==> src/rtl/prim_skid_buf_pkg.sv <==
// prim_skid_buf_pkg: state encoding for the skid buffer FSM and the optional integrity width.
// Defining PRIM_SKID_BUF_INTG_EN adds one even-parity bit to every stored slot.
package prim_skid_buf_pkg;
    localparam int StateW = 2;
    typedef enum logic [StateW-1:0] {EMPTY = 2'd0, ONE = 2'd1, TWO = 2'd2} state_e;
`ifdef PRIM_SKID_BUF_INTG_EN
    localparam int IntgW = 1;
`else
    localparam int IntgW = 0;
`endif
endpackage

==> src/rtl/prim_skid_buf_if.sv <==
// prim_skid_buf_if: upstream/downstream handshake bundle for prim_skid_buf.
interface prim_skid_buf_if #(parameter int Width = 1);
    logic             flush_i;
    logic             valid_i;
    logic             ready_o;
    logic [Width-1:0] data_i;
    logic             valid_o;
    logic             ready_i;
    logic [Width-1:0] data_o;
    logic             err_o;
    modport slave (input flush_i, valid_i, data_i, ready_i, output ready_o, valid_o, data_o, err_o);
    modport master (output flush_i, valid_i, data_i, ready_i, input ready_o, valid_o, data_o, err_o);
endinterface

==> src/rtl/prim_skid_buf_slot.sv <==
// prim_skid_buf_slot: one storage slot (data plus optional parity) with load enable.
module prim_skid_buf_slot #(parameter int Width = 1) (
    input  logic             clk_i,
    input  logic             rst_i,
    input  logic             i_load,
    input  logic [Width-1:0] i_d,
    output logic [Width-1:0] o_q
);
    logic [Width-1:0] r_q;
    always_ff @(posedge clk_i or posedge rst_i) begin
        if (rst_i) r_q <= '0;
        else if (i_load) r_q <= i_d;
    end
    assign o_q = r_q;
endmodule

==> src/rtl/prim_skid_buf.sv <==
// prim_skid_buf: two-slot skid buffer with fully registered valid/ready outputs.
// Define PRIM_SKID_BUF_INTG_EN to carry an even-parity bit with each beat and flag it on err_o.
module prim_skid_buf
    import prim_skid_buf_pkg::*;
#(parameter int Width = 1) (
    input  logic              clk_i,
    input  logic              rst_i,
    prim_skid_buf_if.slave    bus
);
    localparam int SW = Width + IntgW;
    state_e        r_state, w_next;
    logic          w_push, w_pop, w_ld_main, w_ld_skid;
    logic [SW-1:0] w_in, w_main_d, w_main_q, w_skid_q;
    assign bus.ready_o = (r_state != TWO);
    assign bus.valid_o = (r_state != EMPTY);
    assign w_push = bus.valid_i & bus.ready_o;
    assign w_pop = bus.valid_o & bus.ready_i;
`ifdef PRIM_SKID_BUF_INTG_EN
    assign w_in = {^bus.data_i, bus.data_i};
    assign bus.err_o = bus.valid_o & ((^w_main_q[Width-1:0]) != w_main_q[Width]);
`else
    assign w_in = bus.data_i;
    assign bus.err_o = 1'b0;
`endif
    assign bus.data_o = w_main_q[Width-1:0];
    // flush wins over any handshake; unknown encodings fall back to EMPTY
    always_comb begin
        w_next = EMPTY;
        w_ld_main = 1'b0;
        w_ld_skid = 1'b0;
        if (!bus.flush_i) begin
            case (r_state)
                EMPTY: begin
                    w_next = w_push ? ONE : EMPTY;
                    w_ld_main = w_push;
                end
                ONE: begin
                    w_next = (w_push && !w_pop) ? TWO : (w_pop && !w_push) ? EMPTY : ONE;
                    w_ld_main = w_push & w_pop;
                    w_ld_skid = w_push & ~w_pop;
                end
                TWO: begin
                    w_next = w_pop ? ONE : TWO;
                    w_ld_main = w_pop;
                end
                default: w_next = EMPTY;
            endcase
        end
    end
    assign w_main_d = (r_state == TWO) ? w_skid_q : w_in;
    always_ff @(posedge clk_i or posedge rst_i) begin
        if (rst_i) r_state <= EMPTY;
        else r_state <= w_next;
    end
    prim_skid_buf_slot #(.Width(SW)) u_main (
        .clk_i (clk_i),
        .rst_i (rst_i),
        .i_load(w_ld_main),
        .i_d   (w_main_d),
        .o_q   (w_main_q)
    );
    prim_skid_buf_slot #(.Width(SW)) u_skid (
        .clk_i (clk_i),
        .rst_i (rst_i),
        .i_load(w_ld_skid),
        .i_d   (w_in),
        .o_q   (w_skid_q)
    );
endmodule
==> src/flat_wrapper.sv <==
// flat-port wrapper written by rule: the top's interface ports become plain ports
module prim_skid_buf_flat import prim_skid_buf_pkg::*;
#(parameter int Width = 1)
  (clk_i, rst_i, bus_flush_i, bus_valid_i, bus_data_i, bus_ready_i, bus_ready_o, bus_valid_o, bus_data_o, bus_err_o);
  prim_skid_buf_if #(.Width(Width)) bus_i ();
  input  logic clk_i;
  input  logic rst_i;
  input wire logic [$bits(bus_i.flush_i)-1:0] bus_flush_i;
  input wire logic [$bits(bus_i.valid_i)-1:0] bus_valid_i;
  input wire logic [$bits(bus_i.data_i)-1:0] bus_data_i;
  input wire logic [$bits(bus_i.ready_i)-1:0] bus_ready_i;
  output wire logic [$bits(bus_i.ready_o)-1:0] bus_ready_o;
  output wire logic [$bits(bus_i.valid_o)-1:0] bus_valid_o;
  output wire logic [$bits(bus_i.data_o)-1:0] bus_data_o;
  output wire logic [$bits(bus_i.err_o)-1:0] bus_err_o;
  assign bus_i.flush_i = bus_flush_i;
  assign bus_i.valid_i = bus_valid_i;
  assign bus_i.data_i = bus_data_i;
  assign bus_i.ready_i = bus_ready_i;
  assign bus_ready_o = bus_i.ready_o;
  assign bus_valid_o = bus_i.valid_o;
  assign bus_data_o = bus_i.data_o;
  assign bus_err_o = bus_i.err_o;
  prim_skid_buf #(.Width(Width)) u_core (.clk_i(clk_i), .rst_i(rst_i), .bus(bus_i));
endmodule
==> config.mk <==
export PLATFORM = ihp-sg13g2
export DESIGN_NAME = prim_skid_buf_flat
export DESIGN_NICKNAME = d
export VERILOG_FILES = /design/src/rtl/prim_skid_buf_pkg.sv /design/src/rtl/prim_skid_buf_if.sv /design/src/rtl/prim_skid_buf_slot.sv /design/src/rtl/prim_skid_buf.sv /design/src/flat_wrapper.sv
export SDC_FILE = /design/constraint.sdc
export NUM_CORES = 1
export LEC_CHECK = 0
export ABC_CLOCK_PERIOD_IN_PS = 800
export BUFFER_PORTS_ARGS = -buffer_cell sg13g2_buf_2
export CELL_PAD_IN_SITES_DETAIL_PLACEMENT = 1
export CELL_PAD_IN_SITES_GLOBAL_PLACEMENT = 1
export CORE_AREA = 20 20 83 86
export DETAILED_ROUTE_END_ITERATION = 8
export DIE_AREA = 0 0 103 106
export PLACE_DENSITY = 0.36
export SETUP_SLACK_MARGIN = 0.02
export SKIP_LAST_GASP = 1
export SYNTH_ARGS = -nofsm -noshare
export SYNTH_HDL_FRONTEND = slang
export SYNTH_SLANG_ARGS = --single-unit
==> constraint.sdc <==
create_clock -name clk_i -period 0.8 [get_ports clk_i]
set_input_delay 0.12 -clock clk_i [delete_from_list [all_inputs] [get_ports clk_i]]
set_output_delay 0.12 -clock clk_i [all_outputs]
set_load 0.03 [all_outputs]
==> results of run 1 <==
## stage by stage
step,instance area (µm²),total power (W),hold WS (ns),cells,TNS (ns)
6_report,538.9,0.0005332,0.1262,38,0
4_1_cts,531.6,0.0005387,0.1226,38,0
2_1_floorplan,406.4,0.0003726,0.1759,25,0
3_3_place_gp,493.5,0.0004067,0.2653,35,-0.008023
3_5_place_dp,493.5,0.0004068,0.2694,35,-0.003180
5_1_grt,538.9,0.0005600,0.1315,38,-0.009881
## synthesized netlist by cell type
library cell | number | area share (%)
nand2b_1 | 1 | 2.2
nor2b_1 | 1 | 2.2
or2_2 | 1 | 2.7
mux2_1 | 3 | 13
inv_1 | 2 | 2.7
xnor2_1 | 1 | 3.6
a22oi_1 | 2 | 5.3
tielo | 1 | 1.8
nor2_1 | 3 | 5.4
nor2b_2 | 1 | 3.1
nand2_1 | 2 | 3.6
nand3_1 | 1 | 2.2
buf_1 | 1 | 1.8
inv_2 | 1 | 1.8
dfrbpq_1 | 4 | 48
## report_power, final
part	internal, W	total, W	switching, W
registers	0.000310	0.000320	0.0000105
logic	0.0000442	0.0000880	0.0000438
clock network	0.0000731	0.000125	0.0000516
## logic make-up after synthesis
| group | count (synthesis) | synth area share [%] |
|---|---|---|
| DFF | 4 | 48.22 |
| and+or+nand+nor | 10 | 21.43 |
| xor gates and xnor gates | 1 | 3.572 |
| other | 1 | 1.786 |
| AOI/OAI and AO/OA | 2 | 5.340 |
| buffers and inverters | 4 | 6.251 |
| muxes | 3 | 13.40 |
## what timing repair did
action | in CTS | in global routing
pin swaps | 1 | 2
gates cloned | 0 | 0
resized for setup | 3 | 2
setup endpoints to repair | 2 | 3
## flip-flops by register name (all words and copies together), names as in the netlist
name / flops
u_core.u_skid.o_q: 1
u_core.r_state: 2
u_core.u_main.o_q: 1
## area by class of cell
cell class,count,area [µm²]
Tie cell,1,7.258
Multi-Input combinational cell,16,181.4
Sequential cell,4,199.6
Inverter,3,18.14
Fill cell,297,3235
Clock buffer,3,27.22
Timing Repair Buffer,11,105.2
## per-layer routing
| layer | vias to the layer above | GRT usage [%] | part of all wire (%) | wire length [µm] |
|---|---|---|---|---|
| Metal1 | 109 | - | - | - |
| Metal2 | 90 | 1.563 | 35 | 323 |
| Metal3 | 0 | 3.325 | 65 | 612 |
| Metal4 | 0 | 0 | 0 | 0 |
| Metal5 | - | 0 | 0 | 0 |
## worst max path at each step
stage                                    end  slack, ns
6_report       u_core.u_main.o_q$_DFFE_PP0P_       0.02
5_1_grt        u_core.u_main.o_q$_DFFE_PP0P_      -0.01
4_1_cts        u_core.u_main.o_q$_DFFE_PP0P_       0.03
3_5_place_dp   u_core.u_main.o_q$_DFFE_PP0P_     -0.003
3_3_place_gp   u_core.u_main.o_q$_DFFE_PP0P_     -0.008
2_1_floorplan  u_core.u_main.o_q$_DFFE_PP0P_       0.04
## layout by cell type (no fill, tap or decap)
cell      count
buf_2         9
mux2_1        3
buf_1         3
a22oi_1       2
inv_1         2
nor2_1        2
nand2_1       2
buf_4         2
dfrbpq_2      2
dfrbpq_1      2
nor2b_2       1
inv_2         1
nand2b_1      1
nor2b_1       1
nor2_2        1
xnor2_1       1
nand3_1       1
or2_2         1
tielo         1
## critical path: cells and delay by family, from the launching register on
family             cells  cell delay [ns]
DFF                    1             0.19
and+or+nand+nor        2             0.22
muxes                  1             0.16
AOI/OAI and AO/OA      1             0.10
==> results.py, run 1 <==
metrics = {
    "status": {
        "status": "complete, no violations",
    },
    "critical_path": {
        "critPathSlowestCell": "dfrbpq_2",
        "cp-startpoint": "u_core.r_state[1]$_DFF_PP0_",
        "rrSetupSlack_ns": 0.02,
        "endpoint_kind": "register",
        "arrival_ns": 0.80,
        "cp.required_ns": 0.82,
        "cp_slowest_stage_delay_ns": 0.19,
        "timing.rr.start": "u_core.r_state[1]$_DFF_PP0_",
        "path_cells": "nor2b_2 > a22oi_1 > nor2_2 > mux2_1",
        "rr_worst_depth": 4,
        "cp_max_fo": 3,
        "startpoint_type": "register",
        "crit_type": "reg2reg",
        "worstReg2RegEnd": "u_core.u_main.o_q$_DFFE_PP0P_",
    },
    "cells_and_area": {
        "insertedDiodeCount": 0,
        "finalCoreUtilization_pct": 14.28,
        "nets": 46,
        "area_growth_pct": 32.59,
        "drive_gt1_share_pct": 44.74,
    },
    "clock_network": {
        "clockBufferDepth": 2,
        "cts_tree": "done",
        "cts_root_buf": "buf_2",
        "cts_setup_buffers": 0,
        "cts_hold_buf": 0,
        "cts-buffers-inserted": 3,
        "h-tree-depth": 1,
        "cts.clk_slew.worst_paths_ns": 0.03,
        "clock_latency_ns": 0.14,
        "clock-sinks": 4,
    },
    "die": {
        "row_count": 16,
        "die_w_um": 103,
        "initial_core_util_pct": 10.77,
        "io_pins": 10,
        "tap_cells": 0,
        "die_h_um": 106,
        "die-area_um2": 10920,
        "core_area_um2": 3774,
    },
    "synthesis": {
        "synth_seq_cells": 4,
        "ys_warn_count": 1,
        "yosysSeqAreaShare_pct": 48.22,
        "synth_area_per_cell_um2": 16.26,
        "syn-cell-area_um2": 406.4,
        "ys_types": 15,
        "syn_nets": 31,
        "netlist_instances": 25,
    },
    "placed_design": {
        "routabilityCongestion": 0.4918,
        "hpwl_um": 792,
        "io_buffers": 8,
        "dpl_worst_slack_ns": -0.003180,
    },
    "min_path": {
        "worstHoldStart": "bus_flush_i",
        "hold-path-endpoint": "u_core.r_state[0]$_DFF_PP0_",
        "hold_class": "in2reg",
        "hold_depth": 2,
    },
    "power": {
        "powerDensity_nw_per_um2": 989.4,
        "ir_drop_v": 0.002872,
        "p_leak_nw": 200.5,
    },
    "grt": {
        "gr-usage-all-layers_pct": 1.300,
        "grt_pass1_vias": 252,
        "grt_pass1_wl_mm": 1.389,
        "antenna_found_initial": 0,
        "grt_max_degree": 5,
        "grt-ovfl-total": 0,
    },
    "timing": {
        "min_period_ns": 0.7811,
        "period_share_pct": 97.64,
        "max_slew_margin_pct": 95.43,
        "worst_pin_slew_ns": 0.1146,
        "fmax_mhz": 1280,
        "finClkSkew_ns": 0.0006234,
        "drv_fanout": 0,
        "rsz0062_at_grt": "true",
        "maxSlewViolCount": 0,
        "final_hold_viol_count": 0,
        "worst_slack_ns": 0.01890,
        "setup_viol": 0,
    },
    "drt": {
        "vias_per_cell": 5.237,
        "routedWlPerCell_um": 24.63,
        "wirelength_um": 936,
        "first_pass_iters": 2,
        "drt_iter0_drc": 5,
        "vias": 199,
        "antenna_left": 0,
        "route.detailed.drc": 0,
    },
    "flow_run": {
        "cap_violations": 0,
    },
}
Note: power is estimated with default switching activity, not from simulation.
==> run 2, diff against run 1 <==
--- a/config.mk
+++ b/config.mk
@@ -13,6 +13,7 @@
 export DETAILED_ROUTE_END_ITERATION = 8
 export DIE_AREA = 0 0 103 106
 export PLACE_DENSITY = 0.36
+export RECOVER_POWER = 100
 export SETUP_SLACK_MARGIN = 0.02
 export SKIP_LAST_GASP = 1
 export SYNTH_ARGS = -nofsm -noshare
==> run 2 against run 1 <==
Register-to-register slack is essentially flat. Total power shrank 0.97%. Sequential power is essentially flat. Cell count is the same. Sequential share of layout area grew 0.51 points. Core utilization shrank 0.19 points. Fmax grew 0.24%.
==> results.py, run 2 (synthesis results as in run 1) <==
metrics = {
    "clock_network": {
        "h-tree-depth": 1,
        "clockBufferDepth": 2,
        "cts_hold_buf": 0,
        "cts_tree": "done",
        "cts-buffers-inserted": 3,
        "clock_latency_ns": 0.13,
        "clock-sinks": 4,
        "cts_root_buf": "buf_2",
        "cts.clk_slew.worst_paths_ns": 0.03,
        "cts_setup_buffers": 0,
    },
    "die": {
        "core_area_um2": 3774,
        "die_w_um": 103,
        "io_pins": 10,
        "initial_core_util_pct": 10.77,
        "tap_cells": 0,
        "die-area_um2": 10920,
        "row_count": 16,
        "die_h_um": 106,
    },
    "status": {
        "status": "complete, no violations",
    },
    "critical_path": {
        "path_cells": "nor2b_2 > a22oi_1 > nor2_2 > mux2_1",
        "arrival_ns": 0.80,
        "rrSetupSlack_ns": 0.02,
        "crit_type": "reg2reg",
        "cp.required_ns": 0.82,
        "endpoint_kind": "register",
        "startpoint_type": "register",
        "critPathSlowestCell": "dfrbpq_2",
        "cp_slowest_stage_delay_ns": 0.19,
        "cp_max_fo": 3,
    },
    "cells_and_area": {
        "nFillCells": 298,
        "area_growth_pct": 30.80,
        "multi_input_area_um2": 181.4,
        "final_common_cell": "buf_2",
        "top_register": "u_core.r_state",
        "nets": 46,
        "register_area_um2": 199.6,
        "largest_reg_flops": 2,
        "drive_gt1_share_pct": 42.11,
        "insertedDiodeCount": 0,
        "mostFrequentLayoutCells": "buf_2 (9), buf_1 (4), mux2_1 (3)",
    },
    "timing": {
        "setup_viol": 0,
        "period_share_pct": 97.40,
        "drv_fanout": 0,
        "worst_slack_ns": 0.02076,
        "setup_tns_ns": 0,
        "maxSlewViolCount": 0,
        "fmax_mhz": 1283,
        "min_period_ns": 0.7792,
        "rsz0062_at_grt": "true",
        "final_hold_viol_count": 0,
        "finClkSkew_ns": 0.001083,
        "max_slew_margin_pct": 94.48,
        "worst_pin_slew_ns": 0.1385,
    },
    "grt": {
        "antenna_found_initial": 0,
        "grt-ovfl-total": 0,
        "grt_max_degree": 5,
        "grt_pass1_vias": 252,
        "gr-usage-all-layers_pct": 1.300,
        "grt_pass1_wl_mm": 1.389,
    },
    "placed_design": {
        "hpwl_um": 792,
        "io_buffers": 8,
        "routabilityCongestion": 0.4918,
        "dpl_worst_slack_ns": -0.003180,
    },
    "flow_run": {
        "cap_violations": 0,
    },
    "power": {
        "powerDensity_nw_per_um2": 993.1,
        "ir_drop_v": 0.002855,
        "p_leak_nw": 200.7,
    },
    "drt": {
        "vias": 203,
        "antenna_left": 0,
        "route.detailed.drc": 0,
        "drt_iter0_drc": 7,
        "vias_per_cell": 5.342,
        "routedWlPerCell_um": 24.68,
        "wirelength_um": 938,
        "first_pass_iters": 3,
    },
    "min_path": {
        "hold_class": "in2reg",
    },
}
## run 2: changes by cell type in the layout (fill, tap and decap cells not counted)
cell	change
buf_1	+1
buf_4	-1
## run 2: critical path: cells and delay by family (launching register included)
family / cells / cell delay, ns
AOI/OAI and AO/OA: 1 / 0.10
and+or+nand+nor: 2 / 0.22
DFF: 1 / 0.19
muxes: 1 / 0.16
## run 2: final timing paths
check	startpoint	endpoint	cells past startpoint
setup / recovery	u_core.r_state[1]$_DFF_PP0_	u_core.u_main.o_q$_DFFE_PP0P_	4
hold / removal	bus_flush_i	u_core.r_state[0]$_DFF_PP0_	2
setup reg to reg	u_core.r_state[1]$_DFF_PP0_	u_core.u_main.o_q$_DFFE_PP0P_	4
hold reg to reg	u_core.u_main.o_q$_DFFE_PP0P_	u_core.u_main.o_q$_DFFE_PP0P_	1
max in group asynchronous	rst_i	u_core.r_state[1]$_DFF_PP0_	2
min in group asynchronous	rst_i	u_core.u_skid.o_q$_DFFE_PP0P_	2
## run 2: layout make-up
type	instances	share of cell area [%]
Tie cell	1	1.365
Sequential cell	4	37.54
Inverter	3	3.413
Timing Repair Buffer	11	18.43
Clock buffer	3	5.119
Multi-Input combinational cell	16	34.13
## run 2: timing repair
item / in CTS / in global routing
cloned: 0 / 0
endpoints found under the setup margin: 2 / 3
pin swaps: 1 / 2
gates resized for setup: 3 / 2
## run 2: per-layer routing
layer,track usage [%],vias to the layer above,wire (µm)
Metal5,0,-,0
Metal4,0,0,0
Metal3,3.325,0,615
Metal2,1.563,94,323
Metal1,-,109,-
## run 2: per-stage QoR
stage	area [µm²]	power, W	std cells	hold WS (ns)	util, %
2_1_floorplan	406.4	0.0003726	25	0.1759	-
3_3_place_gp	493.5	0.0004067	35	0.2653	13.08
3_5_place_dp	493.5	0.0004068	35	0.2694	13.08
4_1_cts	531.6	0.0005387	38	0.1226	14.09
5_1_grt	531.6	0.0005547	38	0.1315	14.09
6_report	531.6	0.0005280	38	0.1257	14.09
## run 2: where the power goes
part	internal (W)	switching [W]	total [W]
registers	0.000310	0.0000103	0.000320
logic	0.0000401	0.0000435	0.0000836
clock network	0.0000731	0.0000510	0.000124
total	0.000423	0.000105	0.000528
==> run 3, diff against run 2 <==
--- a/config.mk
+++ b/config.mk
@@ -9,13 +9,15 @@
 export BUFFER_PORTS_ARGS = -buffer_cell sg13g2_buf_2
 export CELL_PAD_IN_SITES_DETAIL_PLACEMENT = 1
 export CELL_PAD_IN_SITES_GLOBAL_PLACEMENT = 1
-export CORE_AREA = 20 20 83 86
+export CORE_AREA = 30 30 93 96
 export DETAILED_ROUTE_END_ITERATION = 8
-export DIE_AREA = 0 0 103 106
-export PLACE_DENSITY = 0.36
+export DIE_AREA = 0 0 123 126
+export HOLD_SLACK_MARGIN = 0.06
+export PLACE_DENSITY = 0.37
 export RECOVER_POWER = 100
 export SETUP_SLACK_MARGIN = 0.02
 export SKIP_LAST_GASP = 1
 export SYNTH_ARGS = -nofsm -noshare
 export SYNTH_HDL_FRONTEND = slang
+export SYNTH_HIERARCHICAL = 1
 export SYNTH_SLANG_ARGS = --single-unit
==> run 3 against run 2 <==
Total power is 0.95% higher. Hold slack got worse by 0.0021 ns. Synthesized area is 4.0% higher. Cell area rose by 6.1%. Synthesized cell count increased by 12%. Flip-flop and latch count is the same. First-iteration DRC count down 29%. Clock skew decreased by 0.00069 ns. Via count up 0.99%. Die area up 42%. Clock-buffer cell count unchanged. Cell count rose by 16%. Largest power group unchanged.
==> results.py, run 3 <==
metrics = {
    "grt": {
        "metal4_usage_pct": 0,
        "metal3_usage_pct": 1.778,
        "grt_pass1_vias": 246,
        "busiest_layer": "Metal2",
        "grt_util_metal2_pct": 2.779,
        "gr-usage-all-layers_pct": 1.108,
        "grt-ovfl-total": 0,
        "antenna_found_initial": 0,
        "grt_pass1_wl_mm": 1.634,
        "grt_max_degree": 6,
    },
    "critical_path": {
        "cp_slowest_stage_delay_ns": 0.20,
        "startpoint_type": "register",
        "arrival_ns": 0.77,
        "path_cells": "and2_1 > o21ai_1 > a21oi_1 > mux2_1",
        "crit_buf_inv": 0,
        "endpoint_kind": "register",
        "timing.rr.start": "u_core/r_state[1]$_DFF_PP0_",
        "rrSetupSlack_ns": 0.05,
        "path_delay_family": "flip-flops",
        "crit_type": "reg2reg",
        "worstReg2RegEnd": "u_core/u_main/o_q$_DFFE_PP0P_",
        "critPathSlowestCell": "dfrbpq_2",
        "cp.required_ns": 0.82,
        "rr_worst_depth": 4,
        "cp_max_fo": 4,
    },
    "die": {
        "tap_cells": 0,
        "die-area_um2": 15500,
        "row_count": 17,
        "die_h_um": 126,
        "io_pins": 10,
        "core_area_um2": 4010,
        "die_w_um": 123,
        "initial_core_util_pct": 10.54,
    },
    "cells_and_area": {
        "finalNonFillerCells": 44,
        "final_common_cell": "buf_2",
        "largest_reg_flops": 2,
        "area_growth_pct": 33.48,
        "top_register": "u_core/r_state",
        "nets": 52,
        "nFillCells": 319,
        "drive_gt1_share_pct": 29.55,
        "mostFrequentLayoutCells": "buf_2 (9), buf_1 (7), inv_1 (4)",
        "insertedDiodeCount": 0,
    },
    "synthesis": {
        "synth.area.top_cells": "dfrbpq_1 (46%), mux2_1 (13%), a21oi_1 (6.4%), inv_1 (5.2%), or2_1 (4.3%)",
        "yosysSeqAreaShare_pct": 46.36,
        "synthTopCellsByCount": "dfrbpq_1 (4), inv_1 (4), a21oi_1 (3), mux2_1 (3)",
        "synth_area_per_cell_um2": 15.10,
        "ys.flop_type": "dfrbpq_1",
        "netlist_instances": 28,
        "yosysTopAreaCellShare_pct": 46.36,
        "syn-cell-area_um2": 422.8,
        "synth_seq_cells": 4,
        "ys_warn_count": 6,
        "syn_nets": 34,
        "ys_types": 15,
        "synth_top_area_cell": "dfrbpq_1",
    },
    "power": {
        "powerDensity_nw_per_um2": 944.6,
        "p_leak_nw": 212.0,
        "finalPower_w": 0.0005330,
        "ir_drop_v": 0.001009,
    },
    "status": {
        "status": "complete, no violations",
    },
    "clock_network": {
        "cts-buffers-inserted": 3,
        "cts_tree": "done",
        "cts.clk_slew.worst_paths_ns": 0.03,
        "cts_root_buf": "buf_2",
        "clock-sinks": 4,
        "clock_latency_ns": 0.13,
        "clockBufferDepth": 2,
        "h-tree-depth": 1,
        "cts_hold_buf": 0,
    },
    "drt": {
        "wl_metal3_um": 469,
        "drt_iter0_drc": 5,
        "wl_metal4_um": 0,
        "vias_per_cell": 4.659,
        "drt-metal2-wl_um": 604,
        "first_pass_iters": 2,
        "wirelength_mm": 1.073,
        "route.detailed.drc": 0,
        "vias": 205,
        "antenna_left": 0,
        "routedWlPerCell_um": 24.39,
    },
    "timing": {
        "maxSlewViolCount": 0,
        "min_period_ns": 0.7536,
        "max_slew_margin_pct": 95.39,
        "finClkSkew_ns": 0.0003947,
        "drv_fanout": 0,
        "period_share_pct": 94.21,
        "setup_viol": 0,
        "fmax_mhz": 1327,
        "final_hold_viol_count": 0,
        "worst_pin_slew_ns": 0.1157,
        "setup_tns_ns": 0,
        "rsz0062_at_grt": "true",
    },
    "min_path": {
        "hold_depth": 2,
        "hold_class": "in2reg",
        "hold-path-endpoint": "u_core/r_state[0]$_DFF_PP0_",
        "worstHoldStart": "bus_flush_i",
    },
    "placed_design": {
        "hpwl_um": 925.5,
        "io_buffers": 8,
        "routabilityCongestion": 0.4858,
        "dpl.cell_count": 40,
    },
    "flow_run": {
        "cap_violations": 0,
    },
}
run 3: cell families after synthesis:
kind of cell,share of synthesized area [%]
simple gates,21.03
compound gates,11.15
buf+inv,6.868
flops,46.36
mux,12.88
other cells,1.717
run 3: metrics by stage:
step           util (%)  area [µm²]  setup WS [ns]  hold WS (ns)
2_1_floorplan         -       422.8        0.04754        0.1727
3_3_place_gp      13.08       524.4       -0.01010        0.2688
3_5_place_dp      13.08       524.4       -0.01004        0.2680
4_1_cts           13.98       560.7        0.02099        0.1233
5_1_grt           14.07       564.3      -0.003128        0.1224
6_report          14.07       564.3        0.04635        0.1236
run 3: report_power, final:
part           switching [W]  total [W]  internal, W
logic              0.0000462  0.0000920    0.0000458
registers          0.0000118   0.000321     0.000309
clock network      0.0000472   0.000120    0.0000730
run 3: cell type report:
class | count | area (µm²) | area share, %
clock buffers | 3 | 27.22 | 4.823
inverters | 4 | 21.77 | 3.859
multi-input cells | 18 | 190.5 | 33.76
flip-flops and latches | 4 | 197.8 | 35.05
tie cells | 1 | 7.258 | 1.286
repair buffers | 14 | 119.8 | 21.22
run 3: timing repair:
action	in CTS	in global routing
resized for setup	1	3
setup buffers	1	0
pin swaps	0	2
endpoints found under the setup margin	2	4
run 3: worst max path at each step:
stage	startpoint	end	slack (ns)	depth (start not counted)
2_1_floorplan	u_core/r_state[1]$_DFF_PP0_	u_core/u_main/o_q$_DFFE_PP0P_	0.05	4
3_3_place_gp	bus_valid_i	u_core/u_main/o_q$_DFFE_PP0P_	-0.01	5
3_5_place_dp	bus_valid_i	u_core/u_main/o_q$_DFFE_PP0P_	-0.01	5
4_1_cts	u_core/r_state[1]$_DFF_PP0_	u_core/u_main/o_q$_DFFE_PP0P_	0.02	4
5_1_grt	u_core/r_state[1]$_DFF_PP0_	u_core/u_main/o_q$_DFFE_PP0P_	-0.003	4
6_report	u_core/r_state[1]$_DFF_PP0_	u_core/u_main/o_q$_DFFE_PP0P_	0.05	4
run 3: per-layer routing:
| metal | up-vias | share of wire, % |
|---|---|---|
| Metal5 | - | 0 |
| Metal4 | 0 | 0 |
| Metal2 | 82 | 56 |
| Metal1 | 123 | - |
| Metal3 | 0 | 44 |
